### src/rtl/line_buffer_reader.sv
// Pixel-domain read controller: addresses the line buffer from HDMI timing, repeats each camera line REPEAT times.
// Latency: 1 pix_clk from de_in/hsync_in/vsync_in to de_out/hsync_out/vsync_out/pix_out.
// Backpressure: none; the HDMI timing free-runs and underrun lines are filled with BLANK_VAL.
//
// Ports:
//   pix_clk, rst          pixel clock, asynchronous active-high reset
//   de_in/hsync_in/vsync_in  HDMI timing from the timing generator
//   line_avail            level, a complete camera line is in the buffer
//   rd_addr / rd_data     line buffer read port (data returns 1 cycle after address)
//   pix_out/de_out/hsync_out/vsync_out  re-aligned video out
//   line_done             1-cycle pulse, buffered line fully consumed
//   underrun              sticky, a line was needed but none was available
module line_buffer_reader #(
   parameter int         H_ACTIVE  = 720,
   parameter int         ADDR_W    = 10,
   parameter int         REPEAT    = 2,
   parameter logic [7:0] BLANK_VAL = 8'h10
) (
   input  logic              pix_clk,
   input  logic              rst,
   input  logic              de_in,
   input  logic              hsync_in,
   input  logic              vsync_in,
   input  logic              line_avail,
   output logic [ADDR_W-1:0] rd_addr,
   input  logic [7:0]        rd_data,
   output logic [7:0]        pix_out,
   output logic              de_out,
   output logic              hsync_out,
   output logic              vsync_out,
   output logic              line_done,
   output logic              underrun
);

   localparam logic [ADDR_W-1:0] LAST_ADDR = ADDR_W'(H_ACTIVE - 1);
   localparam logic [1:0]        REP_LAST  = 2'(REPEAT - 1);

   typedef enum logic [1:0] {
      S_WAIT_VS    = 2'd0,
      S_HBLANK     = 2'd1,
      S_LINE       = 2'd2,
      S_BLANK_LINE = 2'd3
   } state_t;

   state_t            state;
   state_t            state_nxt;
   logic [1:0]        rep_cnt;
   logic [1:0]        rep_cnt_nxt;
   logic              done_nxt;
   logic              underrun_set;
   logic [ADDR_W-1:0] pix_cnt;
   logic              de_rise;
   logic              de_fall;
   logic              vs_rise;

   // The delayed timing registers double as the previous-cycle copies for edge detection.
   assign de_rise = de_in & ~de_out;
   assign de_fall = ~de_in & de_out;
   assign vs_rise = vsync_in & ~vsync_out;

   // Timing path: fixed one-cycle delay, independent of state.
   always_ff @(posedge pix_clk or posedge rst) begin
      if (rst) begin
         de_out    <= 1'b0;
         hsync_out <= 1'b0;
         vsync_out <= 1'b0;
      end else begin
         de_out    <= de_in;
         hsync_out <= hsync_in;
         vsync_out <= vsync_in;
      end
   end

   // Read address: k-th active cycle of a line presents address k; excess
   // active cycles hold the last pixel rather than wrapping.
   always_ff @(posedge pix_clk or posedge rst) begin
      if (rst) begin
         pix_cnt <= '0;
      end else if (!de_in) begin
         pix_cnt <= '0;
      end else if (pix_cnt != LAST_ADDR) begin
         pix_cnt <= pix_cnt + ADDR_W'(1);
      end
   end

   assign rd_addr = pix_cnt;

   // FSM state register (with the repeat counter and done pulse it drives).
   always_ff @(posedge pix_clk or posedge rst) begin
      if (rst) begin
         state     <= S_WAIT_VS;
         rep_cnt   <= 2'd0;
         line_done <= 1'b0;
      end else begin
         state     <= state_nxt;
         rep_cnt   <= rep_cnt_nxt;
         line_done <= done_nxt;
      end
   end

   // Next-state logic. A vsync rise overrides everything, including a
   // simultaneous de fall, so a partly repeated line never signals done.
   always_comb begin
      state_nxt    = state;
      rep_cnt_nxt  = rep_cnt;
      done_nxt     = 1'b0;
      underrun_set = 1'b0;
      if (vs_rise) begin
         state_nxt   = S_HBLANK;
         rep_cnt_nxt = 2'd0;
      end else begin
         case (state)
            S_WAIT_VS: ;
            S_HBLANK: begin
               if (de_rise) begin
                  // line_avail is only consulted when starting a fresh camera line.
                  if (rep_cnt != 2'd0 || line_avail) begin
                     state_nxt = S_LINE;
                  end else begin
                     state_nxt    = S_BLANK_LINE;
                     underrun_set = 1'b1;
                  end
               end
            end
            S_LINE: begin
               if (de_fall) begin
                  state_nxt = S_HBLANK;
                  if (rep_cnt == REP_LAST) begin
                     rep_cnt_nxt = 2'd0;
                     done_nxt    = 1'b1;
                  end else begin
                     rep_cnt_nxt = rep_cnt + 2'd1;
                  end
               end
            end
            S_BLANK_LINE: begin
               if (de_fall) begin
                  state_nxt = S_HBLANK;
               end
            end
            default: state_nxt = S_WAIT_VS;
         endcase
      end
   end

   always_ff @(posedge pix_clk or posedge rst) begin
      if (rst) begin
         underrun <= 1'b0;
      end else if (underrun_set) begin
         underrun <= 1'b1;
      end
   end

   // Output logic. The state changes on the edge that ends a de transition
   // cycle, so during de_out the state already describes the pixel being shown.
   always_comb begin
      pix_out = 8'h00;
      if (de_out) begin
         pix_out = (state == S_LINE) ? rd_data : BLANK_VAL;
      end
   end

endmodule
### config.mk
export PLATFORM = asap7
export DESIGN_NAME = line_buffer_reader
export DESIGN_NICKNAME = d
export VERILOG_FILES = /design/src/rtl/line_buffer_reader.sv
export SDC_FILE = /design/constraint.sdc
export NUM_CORES = 1
export LEC_CHECK = 0
export BUFFER_PORTS_ARGS = -buffer_cell BUFx4_ASAP7_75t_R
export CORE_MARGIN = 1
export CORE_UTILIZATION = 45
export CORNER = TC
export DETAILED_ROUTE_END_ITERATION = 12
export PLACE_DENSITY = 0.76
export SETUP_SLACK_MARGIN = 10.0
export SLEW_MARGIN = 15
export SYNTH_ARGS = -nofsm -noshare
export SYNTH_HDL_FRONTEND = slang
export SYNTH_SLANG_ARGS = --single-unit
### constraint.sdc
# times in ps, capacitances in fF
create_clock -name pix_clk -period 316 [get_ports pix_clk]
set_input_delay 31.6 -clock pix_clk [delete_from_list [all_inputs] [get_ports pix_clk]]
set_output_delay 31.6 -clock pix_clk [all_outputs]
set_load 1 [all_outputs]
==> results of run 1 <==
[cell families after synthesis]
family                 count (synthesis)  share of synthesized area (%)
AND/OR/NAND/NOR                       39                           25.8
buffers and inverters                 22                           7.39
flip-flops                            19                           51.4
AO/OA/AOI/OAI                         16                           11.6
XOR/XNOR                               3                           3.54
other                                  1                          0.312
[final cells by class]
type	count	area, µm²	share of cell area, %
Tie cell	19	0.831	4.14
Tap cell	40	1.17	5.81
Inverter	21	0.948	4.72
Timing Repair Buffer	39	3.89	19.4
Clock buffer	4	0.292	1.45
Multi-Input combinational cell	58	5.73	28.6
Sequential cell	19	7.20	35.9
[synth_stat cells]
cell type / number / area share (%)
AND5x1: 3 / 2.5
AND3x1: 7 / 4.4
OR4x1: 2 / 1.5
XNOR2x2: 1 / 1.1
XNOR2x1: 1 / 1.2
OR5x1: 1 / 0.83
NAND2x1: 5 / 3.1
OAI21x1: 2 / 1.7
INVx2: 2 / 0.83
OR3x1: 4 / 2.5
NOR2x1: 3 / 1.9
OA21x2: 2 / 1.5
OR3x2: 1 / 0.73
OR4x2: 1 / 0.83
AND3x2: 1 / 0.73
TIEHIx1: 1 / 0.31
DFFASRHQNx1: 19 / 51
BUFx3: 1 / 0.62
AO21x1: 8 / 5.0
AO22x1: 1 / 0.94
OR2x2: 1 / 0.62
XOR2x2: 1 / 1.1
AOI21x1: 1 / 0.83
INVx1: 19 / 5.9
AND2x2: 10 / 6.2
OA211x2: 2 / 1.7
[through the flow]
stage               worst slack [ps]  std cells  utilization, %  instance area, µm²
finish                          30.3        200            67.5                20.1
detailed placement              76.7        193            65.7                19.6
global placement                80.8        193            65.7                19.6
floorplan                       84.9        118               -                14.8
global route                    20.1        200            67.5                20.1
CTS                             31.0        199            67.2                20.0
[power groups by stage]
stage | Sequential, µW | Clock, µW | Combinational, µW
after floorplan | 57.1 | 0 | 19.2
after global placement | 57.5 | 0 | 31.3
after detailed placement | 57.6 | 0 | 31.5
after CTS | 55.9 | 34.5 | 32.2
after global routing | 56.3 | 36.0 | 33.9
final | 56.0 | 33.6 | 32.2
[per-layer routing]
| metal | wire, µm | vias to the layer above | GRT usage, % |
|---|---|---|---|
| M1 | - | 426 | - |
| M2 | 109 | 587 | 13.1 |
| M3 | 128 | 75 | 12.2 |
| M4 | 23 | 18 | 2.14 |
| M5 | 12 | 0 | 2.26 |
| M6 | 0 | 0 | 0 |
| M7 | 0 | - | 0 |
[registers in the layout, summed over array words and instances, names as in the netlist]
register   cells
underrun       1
hsync_out      1
line_done      1
rd_addr       10
state          2
de_out         1
rep_cnt        2
vsync_out      1
[worst paths after layout]
| check | end | cells after the start |
|---|---|---|
| worst min-delay path | hsync_out | 2 |
| worst max register to register | rd_addr[7] | 4 |
| max in group asynchronous | rd_addr[5] | 2 |
| worst min register to register | underrun | 2 |
| min in group asynchronous | hsync_out | 2 |
| worst max-delay path | pix_out[5] | 4 |
[critical path, stage by stage, from the launching register on]
cell,delay [ps]
DFFASRHQNx1,80
INVx1,24
AND3x1,50
AND2x2,30
BUFx4,23
[cells in the final DEF, fill, tap and decap left out, types with 3 or more instances in the layout]
cell	n
AND2x2	10
BUFx4	36
AO21x1	8
DFFASRHQNx1	19
NAND2x1	5
OR3x1	4
AND5x1	3
INVx1	19
TIEHIx1	19
BUFx2	7
NOR2x1	3
AND3x1	7
==> impl_metrics.csv, run 1 <==
group,metric,value,unit
pwr,power.ir.vdd_worst,3.67,mV
sta,fin_crit_sh,90.4,%
floorplan,start_util,47.1,%
pwr,power,122,µW
sta,tightestPinTransition,155,ps
clocking,cts_buffers,3,
grt,grt_pass1_wl,450,µm
floorplan,rows,20,
sta,relSlewSlack,51.4,%
clocking,cts_tree,"built",
pwr,p_clk_share,27.6,%
finish,fillCellCount,163,
clocking,htree_levels,1,
detailed_routing,firstDrtPassIters,2,
placed_design,dp_hpwl,213,µm
sta,holdWs,6.61,ps
clocking,cts.sinks,19,
sta,finalCriticalPeriod,286,ps
finish,drive_gt1_share,40.6,%
grt,overflow,0,
pwr,pwr-share-seq,46.0,%
floorplan,dieWidth,7.58,µm
floorplan,dieArea,57.5,µm²
worst_setup_path,critical_path_class,"register to output pin",
hold_path,holdCritPathClass,"primary input to register",
clocking,clockRootBuffer,"BUFx2",
worst_setup_path,arrival,254,ps
finish,antenna_cells,0,
sta,rsz0062_at_grt,"false",
worst_setup_path,r2r-start,"rd_addr[1]",
hold_path,min-delay-start,"hsync_in",
detailed_routing,avgRoutedWirePerCell,1.37,µm
logic_synthesis,synth-seq-area-share,51.4,%
detailed_routing,drt-total-wl,274,µm
logic_synthesis,synth.avg_cell_area,0.140,µm²
clocking,worstSkewPairLatency,45,ps
pwr,power_density,6070,mW/mm²
sta,timing.fmax,3.50,GHz
grt,grt_usage,6.05,%
pwr,p_sw_share,31.6,%
placed_design,port-buffer-count,36,
finish,area_delta_synth_final,43.2,%
flow_run,drv_cap,0,
grt,grt_start_max_net_pins,20,
clocking,cts_resized,0,
placed_design,gp_congestion,0.502,
pwr,switchingPower,38.5,µW
sta,setup_violations,0,
detailed_routing,drt-initial-drc-count,16,
logic_synthesis,yosys_warnings,1,
detailed_routing,vias,1106,
detailed_routing,ant_nets,0,
worst_setup_path,crit_path_max_fanout,9,
detailed_routing,drcViolationCount,0,
worst_setup_path,worstPathRequired,284,ps
finish,final_nets,175,
floorplan,core_area,29.7,µm²
pwr,combPwrFrac,26.5,%
floorplan,fp.dieH,7.58,µm
logic_synthesis,ys_seq_elements,19,
worst_setup_path,reg2reg_slack,71,ps
sta,slew_violations,0,
clocking,postCtsSetupBuffers,0,
sta,finClkSkew,3.41,ps
pwr,p_leak,0.0164,µW
sta,hold_violations,0,
logic_synthesis,syn_inst,100,
detailed_routing,via_per_inst,5.53,
sta,tns,0,ps
clocking,cts_hold_buf,2,
grt,grt_pass1_vias,1040,
pwr,internal-power,83.3,µW
status,outcome,"finished clean",
logic_synthesis,synth_area,14.0,µm²
clocking,clk_pin_slew_worst_paths,31,ps
worst_setup_path,startpoint,"state[1]",
worst_setup_path,cp-end-kind,"output pin",
floorplan,ios,37,
clocking,cts_buffer_depth,2,
worst_setup_path,start_kind,"register",
logic_synthesis,yosysUniqueCellTypes,26,
Note: power is estimated with default switching activity, not from simulation.
==> run 2: changes to the inputs <==
--- a/config.mk
+++ b/config.mk
@@ -7,10 +7,10 @@
 export LEC_CHECK = 0
 export BUFFER_PORTS_ARGS = -buffer_cell BUFx4_ASAP7_75t_R
 export CORE_MARGIN = 1
-export CORE_UTILIZATION = 45
+export CORE_UTILIZATION = 50
 export CORNER = TC
 export DETAILED_ROUTE_END_ITERATION = 12
-export PLACE_DENSITY = 0.76
+export PLACE_DENSITY = 0.83
 export SETUP_SLACK_MARGIN = 10.0
 export SLEW_MARGIN = 15
 export SYNTH_ARGS = -nofsm -noshare
==> run 2 against run 1 <==
Effect of this change: critical path depth unchanged; worst setup slack better by 0.52 ps; sequential cell count is the same; sequential power barely moved; sequential share of layout area fell by 0.13 points; largest cell class unchanged; count of clock-buffer cells in the layout unchanged; via count fell by 0.99%; non-clock buffer count unchanged; hold slack lost 1.7 ps; largest power group unchanged.
==> impl_metrics.csv, run 2 (synthesis gave the netlist of run 1 again) <==
group,metric,value,unit
detailed_routing,vias,1095,
clocking,worstSkewPairLatency,46,ps
detailed_routing,via_per_inst,5.53,
floorplan,ios,37,
worst_setup_path,crit_path_top_delay_cell,"DFFASRHQNx1",
worst_setup_path,reg2reg_slack,66,ps
grt,grt_pass1_wl,454,µm
pwr,p_leak,0.0167,µW
worst_setup_path,arrival,254,ps
worst_setup_path,path_buf_inv,2,
detailed_routing,drt-initial-drc-count,12,
finish,regArea,7.20,µm²
grt,grt_start_max_net_pins,20,
flow_run,drv_cap,0,
worst_setup_path,worstPathRequired,284,ps
sta,timing.fmax,3.51,GHz
floorplan,rows,19,
clocking,clockRootBuffer,"BUFx2",
floorplan,start_util,52.1,%
worst_setup_path,start_kind,"register",
finish,largest_register_ffs,10,
finish,final_cell_mix,"BUFx4, INVx1, DFFASRHQNx1, TIEHIx1, AND2x2",
worst_setup_path,crit_path_max_fanout,9,
finish,final_common_cell,"BUFx4",
hold_path,holdCritPathClass,"primary input to register",
sta,finalCriticalPeriod,285,ps
pwr,power_density,6600,mW/mm²
grt,overflow,0,
status,outcome,"finished clean",
detailed_routing,drcViolationCount,0,
worst_setup_path,reg2reg_to,"rd_addr[7]",
sta,setup_violations,0,
grt,grt_usage,6.72,%
floorplan,fp.dieH,7.29,µm
floorplan,dieWidth,7.29,µm
worst_setup_path,r2r-start,"rd_addr[0]",
detailed_routing,ant_nets,0,
clocking,clk_pin_slew_worst_paths,33,ps
placed_design,gp_congestion,0.513,
finish,fillCellCount,139,
clocking,cts.sinks,19,
detailed_routing,avgRoutedWirePerCell,1.37,µm
worst_setup_path,reg2regPathDepth,4,
hold_path,min-delay-start,"hsync_in",
sta,tns,0,ps
worst_setup_path,startpoint,"state[1]",
clocking,cts_tree,"built",
clocking,cts_resized,0,
sta,tightestPinTransition,157,ps
finish,final_nets,175,
clocking,cts_buffer_depth,2,
sta,relSlewSlack,51.0,%
floorplan,dieArea,53.2,µm²
finish,multiInputGateArea,5.73,µm²
finish,area_delta_synth_final,43.7,%
worst_setup_path,cp-end-kind,"output pin",
grt,grt_pass1_vias,1078,
pwr,power,133,µW
clocking,cts_buffers,3,
floorplan,core_area,26.9,µm²
sta,rsz0062_at_grt,"false",
pwr,power.ir.vdd_worst,5.02,mV
detailed_routing,firstDrtPassIters,3,
hold_path,whs_path_depth,2,
worst_setup_path,critPathTopFamily,"flip-flops",
sta,hold_violations,0,
worst_setup_path,critical_path_class,"register to output pin",
finish,utilization,74.9,%
placed_design,dp_hpwl,219,µm
finish,antenna_cells,0,
finish,drive_gt1_share,40.6,%
sta,finClkSkew,4.28,ps
placed_design,port-buffer-count,36,
hold_path,hold_path_end,"hsync_out",
worst_setup_path,slowest_delay,80,ps
detailed_routing,drt-total-wl,271,µm
worst_setup_path,path_cells,"INVx1 -> AND3x1 -> AND2x2 -> BUFx4",
sta,slew_violations,0,
clocking,htree_levels,1,
sta,fin_crit_sh,90.3,%
run 2: worst max-delay path by stage:
stage / slack [ps] / cells after the start / to
2_1_floorplan: 85 / 4 / rd_addr[7]
3_5_place_dp: 75 / 4 / rd_addr[7]
6_report: 31 / 4 / pix_out[0]
4_1_cts: 31 / 4 / pix_out[0]
5_1_grt: 21 / 4 / pix_out[7]
3_3_place_gp: 81 / 4 / rd_addr[7]
run 2: layout make-up:
type / instances / share of cell area (%)
clock buffers: 4 / 2.10
inverters: 21 / 4.71
multi-input cells: 58 / 28.5
flip-flops and latches: 19 / 35.8
well taps: 38 / 5.50
tie cells: 19 / 4.13
repair buffers: 39 / 19.3
run 2: routing by layer:
layer  vias to the layer above  global-route usage (%)  wire [µm]
M6                           0                       0          0
M7                           -                       0          0
M1                         426                       -          -
M2                         579                    13.7         92
M5                           0                    3.32         18
M3                          65                    13.8        137
M4                          25                    2.19         22
run 2: per-stage QoR:
stage               hold WS, ps  std cells  cell area (µm²)  worst slack, ps
finish                     4.90        198             20.1             30.8
global route               2.36        198             20.1             21.4
CTS                        3.79        198             20.1             30.6
detailed placement         44.2        191             19.5             75.0
global placement           44.1        191             19.5             81.1
floorplan                  21.2        118             14.8             84.9
run 2: worst reg2reg max path: cells and delay by family (launching register included):
family          cells  stage delay (ps)
simple gates        3              124
flops               1               81
compound gates      1               29
run 2: what timing repair did:
item	CTS	global route
hold buffers	3	0
hold endpoints to repair	3	0
setup buffers	0	0
endpoints found under the setup margin	0	0
run 2: power breakdown:
group | internal (µW) | leakage (µW) | switching [µW]
combinational | 18.3 | 0.0132 | 13.7
sequential | 52.0 | 0.00297 | 4.02
clock | 23.0 | 0.000512 | 21.7
total | 93.3 | 0.0167 | 39.5
==> run 3: changes to the inputs <==
--- a/config.mk
+++ b/config.mk
@@ -10,7 +10,8 @@
 export CORE_UTILIZATION = 50
 export CORNER = TC
 export DETAILED_ROUTE_END_ITERATION = 12
-export PLACE_DENSITY = 0.83
+export PLACE_DENSITY = 0.92
+export REMOVE_ABC_BUFFERS = 1
 export SETUP_SLACK_MARGIN = 10.0
 export SLEW_MARGIN = 15
 export SYNTH_ARGS = -nofsm -noshare
==> run 3 against run 2 <==
Effect of this change: combinational power hardly changed; die area unchanged; final cell count stayed put; hold slack better by 0.96 ps; critical path type unchanged; critical endpoint is now pix_out[2].
==> impl_metrics.csv, run 3 (synthesis gave the netlist of run 1 again) <==
group,metric,value,unit
grt,overflow,0,
clocking,cts_buffers,3,
detailed_routing,firstDrtPassIters,2,
grt,grt_start_max_net_pins,20,
finish,utilization,74.4,%
status,outcome,"finished clean",
finish,final_common_cell,"BUFx4",
sta,tightestPinTransition,157,ps
worst_setup_path,reg2regPathDepth,4,
worst_setup_path,crit_path_max_fanout,9,
pwr,p_leak,0.0164,µW
placed_design,dp_hpwl,224,µm
sta,finalWorstSetupSlack,31.2,ps
floorplan,rows,19,
finish,largest_register_ffs,10,
sta,rsz0062_at_grt,"false",
clocking,cts.sinks,19,
hold_path,min-delay-start,"hsync_in",
clocking,cts_hold_buf,3,
grt,grt_usage,7.06,%
worst_setup_path,reg2reg_slack,69,ps
clocking,postCtsSetupBuffers,0,
detailed_routing,vias,1109,
sta,hold_violations,0,
floorplan,start_util,52.1,%
placed_design,dp_slack,75.2,ps
floorplan,fp.dieH,7.29,µm
pwr,power.ir.vdd_worst,3.99,mV
worst_setup_path,r2r-start,"rd_addr[1]",
detailed_routing,ant_nets,0,
sta,tns,0,ps
clocking,clk_pin_slew_worst_paths,31,ps
clocking,cts_buffer_depth,2,
hold_path,holdCritPathClass,"primary input to register",
clocking,cts_resized,0,
sta,finClkSkew,3.64,ps
sta,slew_violations,0,
detailed_routing,drt-total-wl,281,µm
detailed_routing,drcViolationCount,0,
detailed_routing,drt-initial-drc-count,40,
floorplan,ios,37,
finish,final_cell_mix,"BUFx4, INVx1, DFFASRHQNx1, TIEHIx1, AND2x2",
flow_run,drv_cap,0,
grt,grt_pass1_wl,470,µm
detailed_routing,avgRoutedWirePerCell,1.42,µm
sta,relSlewSlack,51.0,%
sta,setup_violations,0,
hold_path,whs_path_depth,2,
placed_design,gp_congestion,0.511,
finish,drive_gt1_share,40.6,%
worst_setup_path,worstPathRequired,284,ps
clocking,clockRootBuffer,"BUFx2",
sta,fin_crit_sh,90.1,%
worst_setup_path,reg2reg_to,"rd_addr[7]",
placed_design,port-buffer-count,36,
worst_setup_path,critical_path_class,"register to output pin",
floorplan,dieWidth,7.29,µm
worst_setup_path,arrival,253,ps
detailed_routing,via_per_inst,5.60,
finish,final_nets,175,
worst_setup_path,cp-end-kind,"output pin",
sta,timing.fmax,3.51,GHz
clocking,worstSkewPairLatency,45,ps
clocking,cts_tree,"built",
sta,finalCriticalPeriod,285,ps
pwr,power_density,6090,mW/mm²
grt,grt_pass1_vias,1050,
finish,area_delta_synth_final,42.8,%
finish,antenna_cells,0,
hold_path,hold_path_end,"hsync_out",
worst_setup_path,start_kind,"register",
floorplan,dieArea,53.2,µm²
clocking,htree_levels,1,
floorplan,core_area,26.9,µm²
run 3: cell types whose count changed in the layout (fill, tap and decap cells not counted):
cell / change
BUFx2: +1
BUFx10: -1
run 3: metrics by stage:
step / power [µW] / instances / instance area [µm²] / hold slack [ps]
finish: 122 / 198 / 20.0 / 5.86
global route: 127 / 198 / 20.0 / 2.28
CTS: 123 / 198 / 20.0 / 4.54
detailed placement: 89.2 / 191 / 19.5 / 44.2
global placement: 88.5 / 191 / 19.5 / 44.1
floorplan: 75.6 / 117 / 14.7 / 21.2
run 3: how the worst max path moves through the flow:
stage	startpoint	slack, ps	to
2_1_floorplan	rd_addr[0]	85	rd_addr[7]
3_3_place_gp	rd_addr[0]	82	rd_addr[7]
3_5_place_dp	rd_addr[0]	75	rd_addr[7]
4_1_cts	state[1]	29	pix_out[2]
5_1_grt	state[1]	18	pix_out[2]
6_report	state[1]	31	pix_out[2]
run 3: layout make-up:
cell class / instances / area [µm²]
inverter: 21 / 0.948
fill: 135 / 6.87
sequential: 19 / 7.20
clock buffer: 4 / 0.292
timing repair buffer: 39 / 3.89
tie: 19 / 0.831
multi-input combinational: 58 / 5.73
tap: 38 / 1.11
run 3: routing by layer:
layer | vias up | routed length (µm) | GRT usage, %
M2 | 584 | 97 | 14.9
M1 | 426 | - | -
M5 | 0 | 13 | 2.99
M3 | 83 | 132 | 13.7
M6 | 0 | 0 | 0
M4 | 16 | 38 | 3.33
M7 | - | 0 | 0
run 3: critical path, stage by stage, from the launching register on:
cell	delay, ps
DFFASRHQNx1	80
INVx1	24
AND3x1	49
AND2x2	30
BUFx4	23
run 3: power breakdown:
group          switching (µW)  internal [µW]  leakage [µW]  total (µW)
Combinational            13.8           18.3        0.0132        32.2
Clock                    20.7           12.9      0.000273        33.6
Sequential               4.11           52.0       0.00297        56.1
Total                    38.6           83.3        0.0164         122
